==> config.mk <==
export PLATFORM = ihp-sg13g2
export DESIGN_NAME = cmd_dispatch
export DESIGN_NICKNAME = d
export VERILOG_FILES = /design/src/rtl/cmd_dispatch.sv
export SDC_FILE = /design/constraint.sdc
export NUM_CORES = 1
export LEC_CHECK = 0
export BUFFER_PORTS_ARGS = -buffer_cell sg13g2_buf_1
export CAP_MARGIN = 25
export CORE_MARGIN = 25
export CORE_UTILIZATION = 40
export CTS_CLUSTER_SIZE = 5
export DETAILED_ROUTE_END_ITERATION = 12
export GPL_TIMING_DRIVEN = 0
export PLACE_DENSITY = 0.66
export SLEW_MARGIN = 10
export SYNTH_ARGS = -nofsm -noshare
export SYNTH_HDL_FRONTEND = slang
export SYNTH_SLANG_ARGS = --single-unit
==> constraint.sdc <==
create_clock -name clk -period 3.95 [get_ports clk]
set_clock_uncertainty 0.1 [all_clocks]
set_input_delay 0.395 -clock clk [delete_from_list [all_inputs] [get_ports clk]]
set_output_delay 0.395 -clock clk [all_outputs]
set_load 0.005 [all_outputs]
==> src/rtl/cmd_dispatch.sv <==
// Command FIFO consumer: pops one command, checks it, runs one burst, pushes one response.
// Optional WAIT watchdog enabled by defining CMD_DISPATCH_TIMEOUT_EN.
module cmd_dispatch #(
  parameter int ADDR_W     = 32,
  parameter int ID_W       = 4,
  parameter int DATA_BYTES = 8,
  parameter int TO_CYCLES  = 1024,
  localparam int CMD_W     = ID_W + 1 + ADDR_W + 8,
  localparam int RESP_W    = ID_W + 3
) (
  input  logic              clk,
  input  logic              resetn,
  input  logic              cmd_fifo_empty,
  output logic              cmd_pop_req,
  input  logic              cmd_pop_ack,
  input  logic [CMD_W-1:0]  cmd_pop_struct,
  output logic              resp_push_req,
  input  logic              resp_push_ack,
  output logic [RESP_W-1:0] resp_push_struct,
  output logic              burst_start,
  output logic              burst_op,
  output logic [ADDR_W-1:0] burst_addr,
  output logic [7:0]        burst_len,
  input  logic              burst_done,
  input  logic [1:0]        burst_resp,
  output logic              busy,
  output logic [15:0]       cmd_count
);

  typedef enum logic [2:0] {
    IDLE, POP, POP_LOW, CHECK, ISSUE, WAIT, PUSH, PUSH_LOW
  } state_t;

  state_t            state, state_nx;
  logic [ID_W-1:0]   cmd_id;
  logic              cmd_op;
  logic [ADDR_W-1:0] cmd_addr;
  logic [7:0]        cmd_len;
  logic [1:0]        status;
  logic              stale;
  logic              pop_hit, push_hit, to_hit;

  // Legality: beat-aligned start and burst stays inside one 4KB page.
  logic [ADDR_W:0] beats, bytes, end_off;
  logic            crosses, misalign, check_ok;

  assign beats    = (ADDR_W+1)'(cmd_len) + (ADDR_W+1)'(1);
  assign bytes    = beats * (ADDR_W+1)'(DATA_BYTES);
  assign end_off  = (ADDR_W+1)'(cmd_addr[11:0]) + bytes;
  assign crosses  = end_off > (ADDR_W+1)'(4096);
  assign misalign = |(cmd_addr & ADDR_W'(DATA_BYTES-1));
  assign check_ok = !misalign && !crosses;

  assign pop_hit  = (state == POP)  && cmd_pop_ack   && !stale;
  assign push_hit = (state == PUSH) && resp_push_ack && !stale;

`ifdef CMD_DISPATCH_TIMEOUT_EN
  localparam int WD_W = $clog2(TO_CYCLES + 1);
  logic [WD_W-1:0] wdog;

  always_ff @(posedge clk or negedge resetn) begin
    if (!resetn)             wdog <= '0;
    else if (state != WAIT)  wdog <= '0;
    else                     wdog <= wdog + WD_W'(1);
  end

  assign to_hit = (state == WAIT) && (wdog == WD_W'(TO_CYCLES - 1));
`else
  assign to_hit = 1'b0;
`endif

  always_comb begin
    state_nx = state;
    case (state)
      IDLE:     if (!cmd_fifo_empty) state_nx = POP;
      POP:      if (pop_hit) state_nx = POP_LOW;
      POP_LOW:  if (!cmd_pop_ack) state_nx = CHECK;
      CHECK:    state_nx = check_ok ? ISSUE : PUSH;
      ISSUE:    state_nx = WAIT;
      WAIT:     if (burst_done || to_hit) state_nx = PUSH;
      PUSH:     if (push_hit) state_nx = PUSH_LOW;
      PUSH_LOW: if (!resp_push_ack) state_nx = IDLE;
      default:  state_nx = IDLE;
    endcase
  end

  always_ff @(posedge clk or negedge resetn) begin
    if (!resetn) state <= IDLE;
    else         state <= state_nx;
  end

  // An ack already high when a handshake opens is stale until seen low.
  always_ff @(posedge clk or negedge resetn) begin
    if (!resetn)
      stale <= 1'b0;
    else if (state_nx == POP && state != POP)
      stale <= cmd_pop_ack;
    else if (state_nx == PUSH && state != PUSH)
      stale <= resp_push_ack;
    else if ((state == POP && !cmd_pop_ack) || (state == PUSH && !resp_push_ack))
      stale <= 1'b0;
  end

  always_ff @(posedge clk or negedge resetn) begin
    if (!resetn) begin
      cmd_id    <= '0;
      cmd_op    <= 1'b0;
      cmd_addr  <= '0;
      cmd_len   <= '0;
      status    <= 2'b00;
      cmd_count <= '0;
    end else begin
      if (pop_hit) begin
        cmd_id   <= cmd_pop_struct[CMD_W-1 -: ID_W];
        cmd_op   <= cmd_pop_struct[ADDR_W+8];
        cmd_addr <= cmd_pop_struct[ADDR_W+7:8];
        cmd_len  <= cmd_pop_struct[7:0];
      end
      if (state == CHECK && !check_ok)  status <= 2'b10;
      else if (state == WAIT && burst_done) status <= burst_resp;
      else if (to_hit)                  status <= 2'b11;
      if (state == PUSH_LOW && !resp_push_ack) cmd_count <= cmd_count + 16'd1;
    end
  end

  assign cmd_pop_req      = (state == POP);
  assign resp_push_req    = (state == PUSH);
  assign burst_start      = (state == ISSUE);
  assign busy             = (state != IDLE);
  assign burst_op         = cmd_op;
  assign burst_addr       = cmd_addr;
  assign burst_len        = cmd_len;
  assign resp_push_struct = {cmd_id, cmd_op, status};

endmodule

==> ihp-sg13g2_excerpts/config.mk <==
# From ihp-sg13g2/config.mk (excerpt)
# A value set with ?= is a default, which the design's own settings replace.
export DONT_USE_CELLS += \
sg13g2_lgcp_1 \
sg13g2_sighold \
sg13g2_slgcp_1 \
sg13g2_dfrbp_2
export IO_PLACER_V ?= Metal2
export IO_PLACER_H ?= Metal3
export MIN_ROUTING_LAYER    ?= Metal2
export MAX_ROUTING_LAYER    ?= Metal5
==> ihp-sg13g2_excerpts/tech.lef <==
# From ihp-sg13g2/lef/sg13g2_tech.lef (excerpt)
LAYER Metal1
  TYPE ROUTING ;
  DIRECTION HORIZONTAL ;
  PITCH 0.42 ;
  WIDTH 0.16 ;
END Metal1
LAYER Metal2
  TYPE ROUTING ;
  DIRECTION VERTICAL ;
  PITCH 0.48 ;
  WIDTH 0.20 ;
END Metal2
LAYER Metal3
  TYPE ROUTING ;
  DIRECTION HORIZONTAL ;
  PITCH 0.42 ;
  WIDTH 0.20 ;
END Metal3
LAYER Metal4
  TYPE ROUTING ;
  DIRECTION VERTICAL ;
  PITCH 0.48 ;
  WIDTH 0.20 ;
END Metal4
LAYER Metal5
  TYPE ROUTING ;
  DIRECTION HORIZONTAL ;
  PITCH 0.42 ;
  WIDTH 0.20 ;
END Metal5
# From ihp-sg13g2/lef/sg13g2_stdcell.lef (excerpt)
SITE CoreSite
  CLASS CORE ;
  SIZE 0.48 BY 3.78 ;
END CoreSite
==> ihp-sg13g2_excerpts/setRC.tcl <==
# From ihp-sg13g2/setRC.tcl (excerpt)
# kohm/um and pF/um, for estimates until the routed wires are extracted.
set_layer_rc -layer Metal2 -resistance 2.53519E-03 -capacitance 1.69121E-04
set_layer_rc -layer Metal3 -resistance 1.54329E-03 -capacitance 1.82832E-04
set_layer_rc -layer Metal4 -resistance 6.31424E-04 -capacitance 1.66454E-04
set_layer_rc -layer Metal5 -resistance 6.84051E-04 -capacitance 8.57431E-05
set_wire_rc -signal -resistance 2.07259E-03 -capacitance 1.73072E-04
set_wire_rc -clock -resistance 2.48603E-03 -capacitance 1.44812E-04
==> ihp-sg13g2_excerpts/cells.lib <==
/* Parts of the Liberty data used for synthesis and timing (excerpt, values as in the source). It
   holds, for a selection of cell families, the type with the most instances after synthesis of run
   1. It also covers part of the worst setup path after layout of run 1. Some of that path's arcs
   have their delay table, in full. Further tables are examples, with their first few index points
   only. Everything else is left out. */
/* ihp-sg13g2/lib/sg13g2_stdcell_typ_1p20V_25C.lib */
library (sg13g2_stdcell_typ_1p20V_25C) {
  delay_model : table_lookup;
  capacitive_load_unit (1,pf);
  leakage_power_unit : "1pW";
  time_unit : "1ns";
  voltage_unit : "1V";
  nom_temperature : 25;
  nom_voltage : 1.2;
  operating_conditions (sg13g2_stdcell_typ_1p20V_25C) {
    process : 1;
    temperature : 25;
    voltage : 1.2;
  }
  power_lut_template (POWER_7x7ds1) {
    variable_1 : input_transition_time;
    variable_2 : total_output_net_capacitance;
  }
  lu_table_template (TIMING_DELAY_7x7ds1) {
    variable_1 : input_net_transition;
    variable_2 : total_output_net_capacitance;
  }
  power_lut_template (passive_POWER_7x1ds1) {
    variable_1 : input_transition_time;
  }
  cell (sg13g2_dfrbpq_1) {
    area : 48.9888;
    cell_leakage_power : 510.516;
    pin (Q) {
      direction : "output";
      function : "IQ";
      timing () {
        related_pin : "CLK";
        timing_sense : non_unate;
        timing_type : rising_edge;
        cell_rise (TIMING_DELAY_7x7ds1) {
          index_1 ("0.0186, 0.0966, 0.174, 0.3294, 0.6408, 1.263, 2.5074");
          index_2 ("0.001, 0.0234, 0.039, 0.0648, 0.108, 0.18, 0.3");
          values ( \
            "0.156312, 0.221556, 0.264872, 0.336742, 0.456284, 0.655461, 0.98727", \
            "0.193883, 0.259702, 0.303134, 0.374646, 0.494267, 0.693571, 1.02603", \
            "0.219552, 0.28525, 0.328671, 0.400172, 0.519756, 0.718981, 1.05283", \
            "0.258003, 0.323679, 0.367198, 0.438686, 0.558207, 0.75734, 1.0894", \
            "0.313349, 0.378983, 0.422406, 0.494019, 0.613563, 0.812697, 1.14462", \
            "0.389671, 0.455303, 0.498808, 0.570266, 0.689911, 0.889149, 1.22102", \
            "0.492522, 0.55849, 0.601935, 0.673454, 0.793027, 0.992345, 1.32417" \
          );
        }
      }
    }
    pin (CLK) {
      direction : "input";
      capacitance : 0.00276968;
      internal_power () {
        rise_power (passive_POWER_7x1ds1) {
          index_1 ("0.0186, 0.0966, 0.174");
          values ( \
            "0.0110468, 0.0106605, 0.0106869" \
          );
        }
      }
    }
    pin (D) {
      direction : "input";
      capacitance : 0.00141962;
    }
    pin (RESET_B) {
      direction : "input";
      capacitance : 0.00508666;
    }
    ff (IQ,IQN) {
      clear : "RESET_B'";
      clocked_on : "CLK";
      next_state : "D";
    }
  }
  cell (sg13g2_mux2_1) {
    area : 18.144;
    cell_leakage_power : 246.339;
    pin (X) {
      direction : "output";
      function : "(!S*A0)+(S*A1)";
      internal_power () {
        related_pin : "S";
        rise_power (POWER_7x7ds1) {
          index_1 ("0.0186, 0.0966");
          index_2 ("0.001, 0.0234");
          values ( \
            "0.00907677, 0.00945737", \
            "0.00898543, 0.00934673" \
          );
        }
      }
    }
    pin (A0) {
      direction : "input";
      capacitance : 0.00278055;
    }
    pin (A1) {
      direction : "input";
      capacitance : 0.00288461;
    }
    pin (S) {
      direction : "input";
      capacitance : 0.00505031;
    }
  }
  cell (sg13g2_nor2_1) {
    area : 7.2576;
    cell_leakage_power : 82.9235;
    pin (Y) {
      direction : "output";
      function : "!(A+B)";
    }
    pin (A) {
      direction : "input";
      capacitance : 0.00304068;
    }
    pin (B) {
      direction : "input";
      capacitance : 0.00291906;
    }
  }
  cell (sg13g2_nor4_2) {
    area : 21.7728;
    pin (Y) {
      direction : "output";
      function : "!(A+B+C+D)";
      timing () {
        related_pin : "B";
        timing_sense : negative_unate;
        timing_type : combinational;
        cell_rise (TIMING_DELAY_7x7ds1) {
          index_1 ("0.0186, 0.0966, 0.174, 0.3294, 0.6408, 1.263, 2.5074");
          index_2 ("0.001, 0.0468, 0.078, 0.1296, 0.216, 0.36, 0.6");
          values ( \
            "0.106402, 0.381209, 0.565723, 0.870422, 1.38039, 2.23012, 3.64633", \
            "0.131772, 0.407908, 0.592791, 0.898184, 1.40872, 2.25888, 3.6756", \
            "0.148284, 0.429142, 0.614416, 0.91995, 1.43094, 2.28123, 3.69725", \
            "0.171035, 0.469407, 0.655678, 0.961455, 1.47611, 2.32276, 3.73989", \
            "0.198486, 0.541047, 0.735455, 1.04524, 1.55715, 2.40812, 3.82583", \
            "0.229612, 0.652975, 0.869757, 1.19948, 1.724, 2.5772, 3.99471", \
            "0.283305, 0.82364, 1.08197, 1.45514, 2.02385, 2.90841, 4.33699" \
          );
        }
      }
    }
    pin (A) {
      direction : "input";
      capacitance : 0.00575888;
    }
    pin (B) {
      direction : "input";
      capacitance : 0.00571716;
    }
    pin (C) {
      direction : "input";
      capacitance : 0.00567206;
    }
    pin (D) {
      direction : "input";
      capacitance : 0.00553397;
    }
  }
  cell (sg13g2_o21ai_1) {
    area : 9.072;
    cell_leakage_power : 126.64;
    pin (Y) {
      direction : "output";
      function : "!((A1+A2)*B1)";
    }
    pin (A1) {
      direction : "input";
      capacitance : 0.00337155;
    }
    pin (A2) {
      direction : "input";
      capacitance : 0.0033406;
    }
    pin (B1) {
      direction : "input";
      capacitance : 0.00320963;
    }
  }
}
**Word-level counts from Yosys, hierarchy flattened**

Cells that the tools add are included.

- Input port bits: 53
- Bits in latches: 0
- Word-level logic and storage cells: 60
- RAM bits: 0
- Register bits after elaboration: 67
- Output and inout port bits: 68
- Memory bits (read-only): 0
- Memories kept: 0

- Order comparisons: 1
- Equality and inequality tests: 11
- Divide/modulo/power cells: 0
- $mul: 0
- Bitwise logic cells: 0
- Add/subtract/negate cells: 3
- Shift-type cells: 0
- Multiplexer cells: 13
- Reductions and logical operators: 24

Operator list:

| operator | number |
|---|---|
| one-hot mux 3 bit (8 select lines) | 1 |
| two-way mux 3 bit | 6 |
| adder 16 x 1 -> 16 bit (second input constant) | 1 |
| equality test 3 bit (second input constant) | 5 |
| adder 12 x 12 -> 13 bit | 1 |
| greater-than comparator 13 bit (second input constant) | 1 |
| logical AND 1 bit | 12 |
| adder 8 x 1 -> 9 bit (second input constant) | 1 |
| equality test 3 x 1 -> 1 bit (second input constant) | 2 |
| equality test 3 x 2 -> 1 bit (second input constant) | 2 |
| logical NOT 1 bit | 6 |
| two-way mux 2 bit | 3 |
| nonzero test 3 bit | 2 |
| logical NOT 3 bit | 1 |
| two-way mux 1 bit | 3 |
| inequality test 3 x 1 -> 1 bit (second input constant) | 1 |
| inequality test 3 bit (second input constant) | 1 |
| OR reduction 3 bit | 1 |
| nonzero test 2 bit | 1 |
| logical OR 1 bit | 1 |

**Longest topological paths before layout**

Gate-level depths: netlist of run 1.

- Depth in word-level cells: 11
- Mapped depth: 11
- Mapped depth without buffers: 9

**Worst setup path after synthesis of run 1**

OpenSTA, ideal clock, no wires.

- Path kind: input port to flip-flop
- Start point: input port resp_push_ack
- End point: register cmd_count[15]
- Stages on the path: 9
- Path slack: 2.160 ns
- Setup time: 0.122 ns
- Data arrival time: 1.568 ns
- Cells stage by stage: nand2b_2 nor4_2 and2_2 nand3_1 nor2_2 and4_1 and2_2 nand4_1 xnor2_1

- Word-level cells in the longest chain between the ends: 2

Ends and longest elaborated chain:

| element | RTL line | RTL |
|---|---|---|
| start, declared | 18 | `input logic resp_push_ack,` |
| logical NOT 1 bit | 122 | `if (state == PUSH_LOW && !resp_push_ack) cmd_count <= cmd_count + 16'd1;` |
| logical AND 1 bit | 122 |  |
| end signal, assigned | 122 |  |
| end, declared | 27 | `output logic [15:0] cmd_count` |

Every way passes these cells.
A chain may end at the register's enable or synchronous reset.

**Final worst setup path of run 1**

- Start point: register state[0]
- End point: register cmd_count[15]

- Word-level cells in the longest chain between the ends: 2

Ends and longest elaborated chain:

| element | RTL line | RTL |
|---|---|---|
| start, declared | 34 | `state_t state, state_nx;` |
| start signal, assigned | 89 | `else state <= state_nx;` |
| equality test 3 bit | 122 |  |
| logical AND 1 bit | 122 |  |

Every way passes these cells.

**Use of the excerpt's cells after synthesis of run 1**

Instances and area:

| library cell | number | area of all instances (sq um) |
|---|---|---|
| dfrbpq_1 | 67 | 3,282.2 |
| mux2_1 | 43 | 780.2 |
| o21ai_1 | 22 | 199.6 |
| nor2_1 | 18 | 130.6 |
| nor4_2 | 1 | 21.8 |
| other types (27) | 149 | 1,533.1 |
| all cells | 300 | 5,947.6 |

**Worst setup path after layout of run 1, arc by arc**

With extracted wires. A load is pins plus wire; the timer also models wire resistance, so a delay can differ from the table's value at that load.

- Path kind: flip-flop to flip-flop
- Clock arrival at the launching flip-flop: 0.3288 ns

Arc by arc:

| library cell | pins | edges | input wire delay (ns) | input transition (ns) | fanout | load (pF) | arc delay (ns) |
|---|---|---|---|---|---|---|---|
| dfrbpq_1 | CLK to Q | rise to rise | 0.0000 | 0.0321 | 1 | 0.0186 | 0.2140 |
| buf_16 | A to X | rise to rise | 0.0002 | 0.0832 | 3 | 0.0105 | 0.0890 |
| buf_1 | A to X | rise to rise | 0.0001 | 0.0198 | 8 | 0.0359 | 0.1503 |
| nand2_2 | B to Y | rise to fall | 0.0008 | 0.1517 | 4 | 0.0181 | 0.1138 |
| nor4_2 | B to Y | fall to rise | 0.0002 | 0.0835 | 2 | 0.0109 | 0.1873 |
| and2_2 | B to X | rise to rise | 0.0002 | 0.1520 | 3 | 0.0187 | 0.1682 |
| nand3_1 | C to Y | rise to fall | 0.0003 | 0.0563 | 2 | 0.0123 | 0.1393 |
| nor2_2 | B to Y | fall to rise | 0.0001 | 0.1275 | 4 | 0.0180 | 0.1229 |
| and4_1 | D to X | rise to rise | 0.0001 | 0.1052 | 2 | 0.0104 | 0.2048 |
| and2_2 | B to X | rise to rise | 0.0001 | 0.0655 | 5 | 0.0234 | 0.1448 |
| nand4_1 | C to Y | rise to fall | 0.0002 | 0.0638 | 1 | 0.0062 | 0.1359 |
| xnor2_1 | B to Y | fall to fall | 0.0001 | 0.1086 | 1 | 0.0025 | 0.1136 |

- Data arrival time: 2.1152 ns
- Data required time: 4.0615 ns
- Path slack: 1.9463 ns

==> flow_metrics.py, run 1 <==
metrics = {
    "run_status": {
        "outcome": "finished with violations",
        "violations": "fanout limit",
    },
    "sta": {
        "slew_headroom_pct": 86.9,
        "drv_fanout": 1,
        "setup_viol": 0,
        "fmax_mhz": 499,
        "drv_slew": 0,
        "worst_slew_pin_slew_ps": 328,
        "fin_crit_ps": 2000,
        "final-hold-violation-count": 0,
        "holdWs_ps": 123,
        "fin_crit_sh_pct": 50.7,
        "rsz0062_at_grt": "false",
        "setup_tns_ps": 0,
    },
    "finish": {
        "fin_nets": 514,
        "fill_cells": 797,
        "num_antenna_cells": 0,
        "postLayoutCoreUtil_pct": 52.3,
        "drive_gt1_share_pct": 5.51,
        "fin_area_sq_mm": 0.00744,
        "area_growth_syn_to_layout_pct": 25.1,
    },
    "clocking": {
        "clock_sink_count": 67,
        "clock_latency_ps": 330,
        "cts_resized": 0,
        "cts-root-buf": "buf_4",
        "cts_buffers": 17,
        "cts.clk_slew.worst_paths_ps": 30,
        "ctsHtreeMaxLevel": 4,
        "cts_tree": "done",
        "hold_buffers": 0,
        "cts_setup_buffers": 0,
        "cts_buffer_depth": 2,
    },
    "power_and_ir_drop": {
        "seq_power_share_pct": 53.1,
        "irDropWorstVdd_mv": 4.11,
        "p_sw_share_pct": 25.6,
        "power.leakage_nw": 466,
        "internal-power_mw": 1.88,
        "power_density_mw_per_mm2": 339,
        "combPwrFrac_pct": 26.5,
        "power.switching_mw": 0.645,
        "clkPwrFrac_pct": 20.4,
    },
    "die": {
        "die-width_um": 172,
        "start_util_pct": 41.8,
        "taps": 0,
        "rows": 31,
        "fp.dieH_um": 172,
        "core_area_sq_mm": 0.0142,
        "num_io_pins": 121,
        "dieArea_sq_mm": 0.0296,
    },
    "global_route": {
        "grt_pass1_vias": 2852,
        "grt_max_degree": 17,
        "grt_usage_pct": 6.41,
        "grt_remaining_overflow": 0,
        "grt_pass1_wl_um": 20500,
        "antenna_found_initial": 0,
    },
    "yosys": {
        "synth_cell_type_count": 32,
        "synth.avg_cell_area_sq_um": 19.8,
        "synth.area.top_cells": "dfrbpq_1 55%, mux2_1 13%, o21ai_1 3.4%",
        "yosysSeqAreaShare_pct": 55.2,
        "ys_warn_count": 1,
        "syn-cell-area_sq_mm": 0.00595,
        "synthFlopType": "dfrbpq_1",
        "yosysTopAreaCellShare_pct": 55.2,
        "syn_nets": 353,
        "netlist_instances": 300,
        "ys_seq_elements": 67,
        "netlist.top_cell.by_area": "dfrbpq_1",
    },
    "route": {
        "viasPerCell": 5.71,
        "drtAntennaViolNets": 0,
        "drtIter0Drc": 159,
        "drt_pre_antenna_iters": 4,
        "avgRoutedWirePerCell_um": 28.9,
        "wl_um": 13600,
        "drc_errors": 0,
        "vias": 2693,
    },
    "worst_setup_path": {
        "cp.required_ps": 4060,
        "start_kind": "register",
        "timing.critical_path.buf_inv": 2,
        "critPathMostFrequentCell": "and2_2",
        "cp_max_fo": 8,
        "end_kind": "register",
        "rr_worst_depth": 11,
        "crit_family": "simple AND/OR/NAND/NOR gates",
        "critical_path_depth": 11,
        "cp_cell_sequence": "buf_16 -> buf_1 -> nand2_2 -> nor4_2 -> and2_2 -> nand3_1 -> nor2_2 -> and4_1 -> and2_2 -> nand4_1 -> xnor2_1",
        "slowest_delay_ps": 210,
        "worstSetupPathType": "register to register",
        "worstPathArrival_ps": 2120,
        "timing.critical_path.slowest_stage_cell": "dfrbpq_1",
    },
    "placed_design": {
        "gp_congestion": 0.538,
        "portBuffers": 120,
        "dp_hpwl_um": 11100,
        "placed_area_sq_mm": 0.00698,
    },
    "min_path": {
        "hold_depth": 3,
        "hp-class": "primary input to register",
    },
    "job": {
        "maxCapViolCount": 0,
    },
}
-- layout make-up --
type                    count  area (sq um)  area share, %
clock buffers              17           392           5.27
plain buffers              12           163           2.19
flip-flops and latches     67          3280           44.1
inverters                  13          70.8          0.951
clock inverters            13          70.8          0.951
multi-input cells         208          2430           32.7
repair buffers            142          1030           13.9
-- flip-flops by register name, summed over array words and instances (netlist names) --
name and cells:
state 3, status 2, stale 1, burst_len 8, burst_addr 32, cmd_id 4, burst_op 1, cmd_count 16
-- per-layer routing --
metal	vias to the layer above	GRT usage (%)	routed length (um)
Metal1	1431	-	-
Metal2	1229	16.8	7830
Metal3	31	9.55	5630
Metal4	2	0.107	162
Metal5	-	0	20
-- Yosys cell counts, types with 3 or more instances --
library cell	count
nor4_1	5
mux2_1	43
inv_1	13
nand3_1	13
nand2b_1	5
nor2_1	18
and2_1	6
a21oi_1	13
buf_1	10
xor2_1	7
nand3b_1	4
o21ai_1	22
nor2b_1	4
a21o_1	4
nand2_1	17
a221oi_1	4
dfrbpq_1	67
xnor2_1	13
nor3_1	13
or2_1	3
-- path summary, 6_finish.rpt --
| kind | from | endpoint | slack (ps) |
|---|---|---|---|
| worst max-delay path | state[0]$_DFF_PN0_ | cmd_count[15]$_DFFE_PN0P_ | 1950 |
| worst min-delay path | cmd_pop_struct[2] | burst_len[2]$_DFFE_PN0P_ | 120 |
| worst max register to register | state[0]$_DFF_PN0_ | cmd_count[15]$_DFFE_PN0P_ | 1950 |
| worst min register to register | cmd_count[15]$_DFFE_PN0P_ | cmd_count[15]$_DFFE_PN0P_ | 180 |
| max in group asynchronous | resetn | burst_addr[25]$_DFFE_PN0P_ | 2760 |
| min in group asynchronous | resetn | burst_len[5]$_DFFE_PN0P_ | 390 |
-- cell usage in the layout, fill, tap and decap left out, types with 2 or more instances in the layout --
cell type and n:
inv_1 26, or2_1 3, nor2b_1 4, o21ai_1 22, a221oi_1 4, a21oi_1 13
dfrbpq_1 67, xnor2_1 13, nand3b_1 4, nand4_1 2, buf_16 2, and3_1 2
mux2_1 43, xor2_1 7, buf_8 16, nand2b_1 5, a21o_1 4, nand2_1 17
nor2_1 18, and2_1 6, buf_1 152, nand3_1 13, and2_2 2, nor3_1 13
nor4_1 5
-- cells by family (layout without fill, tap and decap cells) --
group	count (synthesis)	in the layout	synth area share, %
and+or+nand+nor	101	101	15.5
AOI/OAI and AO/OA	44	44	7.35
muxes	43	43	13.1
xor gates and xnor gates	20	20	4.88
DFF	67	67	55.2
buffers and inverters	25	197	3.94
-- through the flow --
stage / instances / worst slack [ps] / power (mW)
final: 472 / 1950 / 2.52
after global routing: 472 / 1790 / 2.67
after CTS: 472 / 1910 / 2.55
after detailed placement: 442 / 1900 / 2.03
after global placement: 420 / 1590 / 1.99
after floorplan: 300 / 2160 / 1.75
-- power groups by stage --
stage / logic, mW / clock network [mW] / registers, mW
6_report: 0.668 / 0.513 / 1.34
5_1_grt: 0.754 / 0.556 / 1.36
4_1_cts: 0.680 / 0.527 / 1.34
3_5_place_dp: 0.677 / 0 / 1.35
3_3_place_gp: 0.632 / 0 / 1.36
2_1_floorplan: 0.414 / 0 / 1.34
-- worst reg2reg max path: stages, from the launching register on --
cell and delay [ps]:
dfrbpq_1 210, buf_16 90, buf_1 150, nand2_2 110, nor4_2 190, and2_2 170
nand3_1 140, nor2_2 120, and4_1 200, and2_2 140, nand4_1 140, xnor2_1 110
Note: power is estimated with default switching activity, not from simulation.
==> run 2: changes to the inputs <==
- clock period: 3.95 -> 1.9 ns (I/O delays scaled with it)
==> flow_metrics.py, run 2 (synthesis results as in run 1) <==
metrics = {
    "power_and_ir_drop": {
        "clkPwrFrac_pct": 20.0,
        "p_sw_share_pct": 25.6,
        "seq_power_share_pct": 52.4,
        "irDropWorstVdd_mv": 8.60,
        "internal-power_mw": 3.96,
        "combPwrFrac_pct": 27.6,
        "power.leakage_nw": 436,
        "power_density_mw_per_mm2": 646,
        "power.switching_mw": 1.36,
    },
    "sta": {
        "fin_crit_sh_pct": 92.2,
        "drv_fanout": 1,
        "fin_crit_ps": 1750,
        "timing.final.ws_setup_ps": 147,
        "worst_slew_pin_slew_ps": 325,
        "drv_slew": 0,
        "fmax_mhz": 571,
        "final-hold-violation-count": 0,
        "holdWs_ps": 22.1,
        "setup_viol": 0,
        "slew_headroom_pct": 87.0,
    },
    "worst_setup_path": {
        "critPathMostFrequentCell": "and2_2",
        "r2r-end": "cmd_count[15]$_DFFE_PN0P_",
        "end_kind": "register",
        "worstSetupPathType": "register to register",
        "rr_worst_depth": 11,
        "cp.required_ps": 2010,
        "r2r_setup_slack_ps": 150,
        "start_kind": "register",
        "cp_max_fo": 8,
        "r2r_start": "state[1]$_DFF_PN0_",
        "cp_cell_sequence": "buf_16 -> buf_2 -> nand2_2 -> nor4_2 -> and2_2 -> nand3_1 -> nor2_2 -> and4_1 -> and2_2 -> nand4_1 -> xnor2_1",
        "timing.critical_path.slowest_stage_cell": "dfrbpq_1",
        "worstPathArrival_ps": 1860,
        "slowest_delay_ps": 210,
    },
    "route": {
        "drtAntennaViolNets": 0,
        "wl_um": 14600,
        "drt_pre_antenna_iters": 4,
        "wl_metal3_um": 5860,
        "wl_metal2_um": 8590,
        "drtIter0Drc": 135,
        "metal4_wirelength_um": 144,
        "drc_errors": 0,
        "vias": 2876,
        "viasPerCell": 5.50,
        "avgRoutedWirePerCell_um": 27.9,
    },
    "finish": {
        "fin_nets": 565,
        "drive_gt1_share_pct": 6.69,
        "area_growth_syn_to_layout_pct": 38.7,
        "largest_reg_flops": 32,
        "final_cells": 523,
        "postLayoutCoreUtil_pct": 57.9,
        "num_antenna_cells": 0,
        "layout_commonest_cell": "buf_1",
        "final_cell_mix": "152 x buf_1, 66 x dfrbpq_1, 45 x dlygate4sd3_1",
        "fin_area_sq_mm": 0.00825,
    },
    "placed_design": {
        "gp_congestion": 0.538,
        "placed_area_sq_mm": 0.00698,
        "dpl.cell_count": 442,
        "pre_cts_slack_ps": -119,
        "dp_hpwl_um": 11100,
        "portBuffers": 120,
    },
    "min_path": {
        "hold_depth": 4,
        "hold_start": "burst_resp[0]",
        "min_to": "status[0]$_DFFE_PN0P_",
        "hp-class": "primary input to register",
    },
    "clocking": {
        "cts-root-buf": "buf_4",
        "cts.clk_slew.worst_paths_ps": 30,
        "clock_latency_ps": 330,
        "ctsHtreeMaxLevel": 4,
        "clock_sink_count": 67,
        "cts_tree": "done",
        "cts_buffers": 17,
        "cts_buffer_depth": 2,
    },
    "global_route": {
        "grt_remaining_overflow": 0,
        "grt_pass1_vias": 3059,
        "grt_max_degree": 17,
        "grt_usage_pct": 6.84,
        "antenna_found_initial": 0,
        "grt_pass1_wl_um": 22000,
    },
    "die": {
        "rows": 31,
        "core_area_sq_mm": 0.0142,
        "num_io_pins": 121,
        "taps": 0,
        "start_util_pct": 41.8,
        "dieArea_sq_mm": 0.0296,
        "fp.dieH_um": 172,
        "die-width_um": 172,
    },
    "run_status": {
        "violations": "fanout limit",
        "outcome": "finished with violations",
    },
    "job": {
        "maxCapViolCount": 0,
    },
}
-- run 2: cell types whose count changed in the layout (fill, tap and decap cells not counted) --
cell,previous run,this run
nor4_1,5,4
dfrbpq_2,0,1
buf_2,0,6
nor4_2,1,2
nor2_2,1,2
dfrbpq_1,67,66
nor2_1,18,17
dlygate4sd3_1,0,45
-- run 2: critical path: cells and delay by family, from the launching register on --
kind | cells | cell delay (ps)
flops | 1 | 210
xor+xnor | 1 | 110
simple gates | 8 | 1000
buf+inv | 2 | 200
-- run 2: metal layers --
metal   part of all wire [%]  global-route usage (%)
Metal5                     0                       0
Metal4                  0.99                       0
Metal3                    40                    9.91
Metal2                    59                    18.4
-- run 2: per-stage QoR --
step	power, mW	setup TNS [ps]
3_3_place_gp	4.14	-15360
5_1_grt	5.64	-1.91
3_5_place_dp	4.21	-529
2_1_floorplan	3.64	0
4_1_cts	5.36	0
6_report	5.33	0
-- run 2: area by class of cell --
| class | count | area [sq um] |
|---|---|---|
| Buffer | 12 | 163 |
| Clock buffer | 17 | 392 |
| Clock inverter | 13 | 70.8 |
| Fill cell | 732 | 5980 |
| Inverter | 13 | 70.8 |
| Multi-Input combinational cell | 208 | 2450 |
| Sequential cell | 67 | 3280 |
| Timing Repair Buffer | 193 | 1820 |
-- run 2: worst max-delay path by stage --
stage | depth (start not counted) | end | slack (ps) | from
after floorplan | 10 | cmd_count[15]$_DFFE_PN0P_ | 240 | state[0]$_DFF_PN0_
after global placement | 1 | cmd_count[2]$_DFFE_PN0P_ | -250 | resetn
after detailed placement | 11 | cmd_count[15]$_DFFE_PN0P_ | -120 | state[0]$_DFF_PN0_
after CTS | 11 | cmd_count[15]$_DFFE_PN0P_ | 1 | state[0]$_DFF_PN0_
after global routing | 11 | cmd_count[15]$_DFFE_PN0P_ | -2 | state[1]$_DFF_PN0_
final | 11 | cmd_count[15]$_DFFE_PN0P_ | 150 | state[1]$_DFF_PN0_
-- run 2: power by group through the flow --
stage	Sequential, mW	Combinational (mW)	Clock (mW)
2_1_floorplan	2.78	0.860	0
3_3_place_gp	2.82	1.31	0
3_5_place_dp	2.80	1.41	0
4_1_cts	2.79	1.47	1.10
5_1_grt	2.84	1.65	1.15
6_report	2.79	1.47	1.07
-- run 2: what timing repair did --
action / in CTS / in global routing
gates resized for setup: 3 / 6
setup buffers: 1 / 5
endpoints found under the setup margin: 12 / 40
hold endpoints to repair: 45 / 0
pin swaps: 4 / 6
hold buffers: 45 / 0
==> run 3: changes to the inputs <==
- PLACE_DENSITY: 0.66 -> 0.73
==> flow_metrics.py, run 3 (synthesis results as in run 1) <==
metrics = {
    "sta": {
        "fin_crit_sh_pct": 91.6,
        "drv_fanout": 1,
        "fmax_mhz": 574,
        "drv_slew": 0,
        "setup_viol": 0,
        "final-hold-violation-count": 0,
        "fin_crit_ps": 1740,
        "setup_tns_ps": 0,
        "timing.final.ws_setup_ps": 159,
        "worst_slew_pin_slew_ps": 330,
        "slew_headroom_pct": 86.9,
        "rsz0062_at_grt": "true",
        "holdWs_ps": 26.9,
    },
    "route": {
        "viasPerCell": 5.66,
        "avgRoutedWirePerCell_um": 28.8,
        "wl_um": 15200,
        "drtIter0Drc": 193,
        "vias": 2982,
        "drc_errors": 0,
        "drt_pre_antenna_iters": 4,
        "drtAntennaViolNets": 0,
    },
    "worst_setup_path": {
        "worstPathArrival_ps": 1850,
        "cp.required_ps": 2010,
        "r2r_start": "state[1]$_DFF_PN0_",
        "start_kind": "register",
        "rr_worst_depth": 11,
        "end_kind": "register",
        "r2r-end": "cmd_count[15]$_DFFE_PN0P_",
        "r2r_setup_slack_ps": 160,
        "cp_max_fo": 8,
        "worstSetupPathType": "register to register",
    },
    "placed_design": {
        "pre_cts_slack_ps": -123,
        "gp_congestion": 0.549,
        "placed_area_sq_mm": 0.00698,
        "dp_hpwl_um": 11400,
        "portBuffers": 120,
    },
    "finish": {
        "fill_cells": 745,
        "layout_commonest_cell": "buf_1",
        "fin_area_sq_mm": 0.00828,
        "drive_gt1_share_pct": 6.64,
        "fin_nets": 569,
        "largest_reg_flops": 32,
        "num_antenna_cells": 0,
        "area_growth_syn_to_layout_pct": 39.2,
        "final_cell_mix": "157 x buf_1, 64 x dfrbpq_1, 46 x dlygate4sd3_1",
    },
    "power_and_ir_drop": {
        "irDropWorstVdd_mv": 8.22,
        "power.switching_mw": 1.39,
        "clkPwrFrac_pct": 19.9,
        "seq_power_share_pct": 52.0,
        "power.leakage_nw": 432,
        "p_sw_share_pct": 25.9,
        "total_power_mw": 5.38,
        "internal-power_mw": 3.98,
        "combPwrFrac_pct": 28.1,
        "power_density_mw_per_mm2": 649,
    },
    "clocking": {
        "clock_latency_ps": 330,
        "cts_tree": "done",
        "clock_sink_count": 67,
        "cts_buffers": 17,
        "cts_buffer_depth": 2,
        "cts.clk_slew.worst_paths_ps": 30,
        "cts-root-buf": "buf_4",
        "ctsHtreeMaxLevel": 4,
    },
    "min_path": {
        "min_to": "status[1]$_DFFE_PN0P_",
        "hold_start": "burst_resp[1]",
        "hold_depth": 4,
        "hp-class": "primary input to register",
    },
    "global_route": {
        "grt_pass1_vias": 3104,
        "grt_remaining_overflow": 0,
        "grt_usage_pct": 7.15,
        "antenna_found_initial": 0,
        "grt_max_degree": 17,
        "grt_pass1_wl_um": 23000,
    },
    "die": {
        "start_util_pct": 41.8,
        "die-width_um": 172,
        "num_io_pins": 121,
        "core_area_sq_mm": 0.0142,
        "dieArea_sq_mm": 0.0296,
        "fp.dieH_um": 172,
        "taps": 0,
        "rows": 31,
    },
    "job": {
        "maxCapViolCount": 0,
    },
    "run_status": {
        "violations": "fanout limit",
        "outcome": "finished with violations",
    },
}
-- run 3: changes by cell type in the layout (fill, tap and decap cells not counted) --
cell,before,now
buf_1,152,157
dfrbpq_1,66,64
nor3_2,0,1
nor3_1,13,12
buf_2,6,4
nor4_2,2,1
dfrbpq_2,1,3
nor4_1,4,5
dlygate4sd3_1,45,46
-- run 3: worst max-delay path, stage by stage, from the launching register on --
cell and delay, ps:
dfrbpq_2 200, buf_16 80, buf_2 110, nand2_2 90
nor4_2 110, and2_2 150, nand3_1 160, nor2_2 90
and4_1 160, and2_2 140, nand4_1 110, xnor2_1 120
-- run 3: repair_timing --
action                                  4_1_cts  5_1_grt
hold buffers                                 45        1
endpoints found under the setup margin       21       41
gates resized for setup                       2        7
pin swaps                                     1        6
setup buffers                                 2        7
endpoints found under the hold margin        45        1
-- run 3: power by group through the flow --
| stage | Combinational [mW] | Clock [mW] | Sequential [mW] |
|---|---|---|---|
| after global routing | 1.69 | 1.15 | 2.85 |
| final | 1.51 | 1.07 | 2.80 |
| after global placement | 1.30 | 0 | 2.83 |
| after floorplan | 0.860 | 0 | 2.78 |
| after detailed placement | 1.42 | 0 | 2.81 |
| after CTS | 1.48 | 1.09 | 2.80 |
-- run 3: layout make-up --
| cell class | count | area, sq um | share of cell area (%) |
|---|---|---|---|
| Buffer | 12 | 163 | 1.97 |
| Sequential cell | 67 | 3290 | 39.7 |
| Clock buffer | 17 | 392 | 4.73 |
| Clock inverter | 13 | 70.8 | 0.855 |
| Multi-Input combinational cell | 208 | 2440 | 29.5 |
| Timing Repair Buffer | 197 | 1850 | 22.4 |
| Inverter | 13 | 70.8 | 0.855 |
-- run 3: how the worst max path moves through the flow --
stage | start | end | depth (start not counted)
after floorplan | state[0]$_DFF_PN0_ | cmd_count[15]$_DFFE_PN0P_ | 10
after global placement | resetn | cmd_count[1]$_DFFE_PN0P_ | 1
after detailed placement | state[1]$_DFF_PN0_ | cmd_count[15]$_DFFE_PN0P_ | 11
after CTS | state[1]$_DFF_PN0_ | cmd_count[15]$_DFFE_PN0P_ | 11
after global routing | state[1]$_DFF_PN0_ | cmd_count[15]$_DFFE_PN0P_ | 11
final | state[1]$_DFF_PN0_ | cmd_count[15]$_DFFE_PN0P_ | 11
-- run 3: metrics by stage --
| step | util, % | std cells |
|---|---|---|
| 2_1_floorplan | - | 300 |
| 3_3_place_gp | 47.9 | 420 |
| 3_5_place_dp | 49.0 | 442 |
| 4_1_cts | 57.6 | 519 |
| 5_1_grt | 58.2 | 527 |
| 6_report | 58.2 | 527 |
-- run 3: layer usage --
layer	vias to the layer above	track usage [%]	routed length, um
Metal5	-	0	0
Metal4	0	0.307	561
Metal3	86	9.71	5800
Metal2	1351	19.8	8830
Metal1	1545	-	-
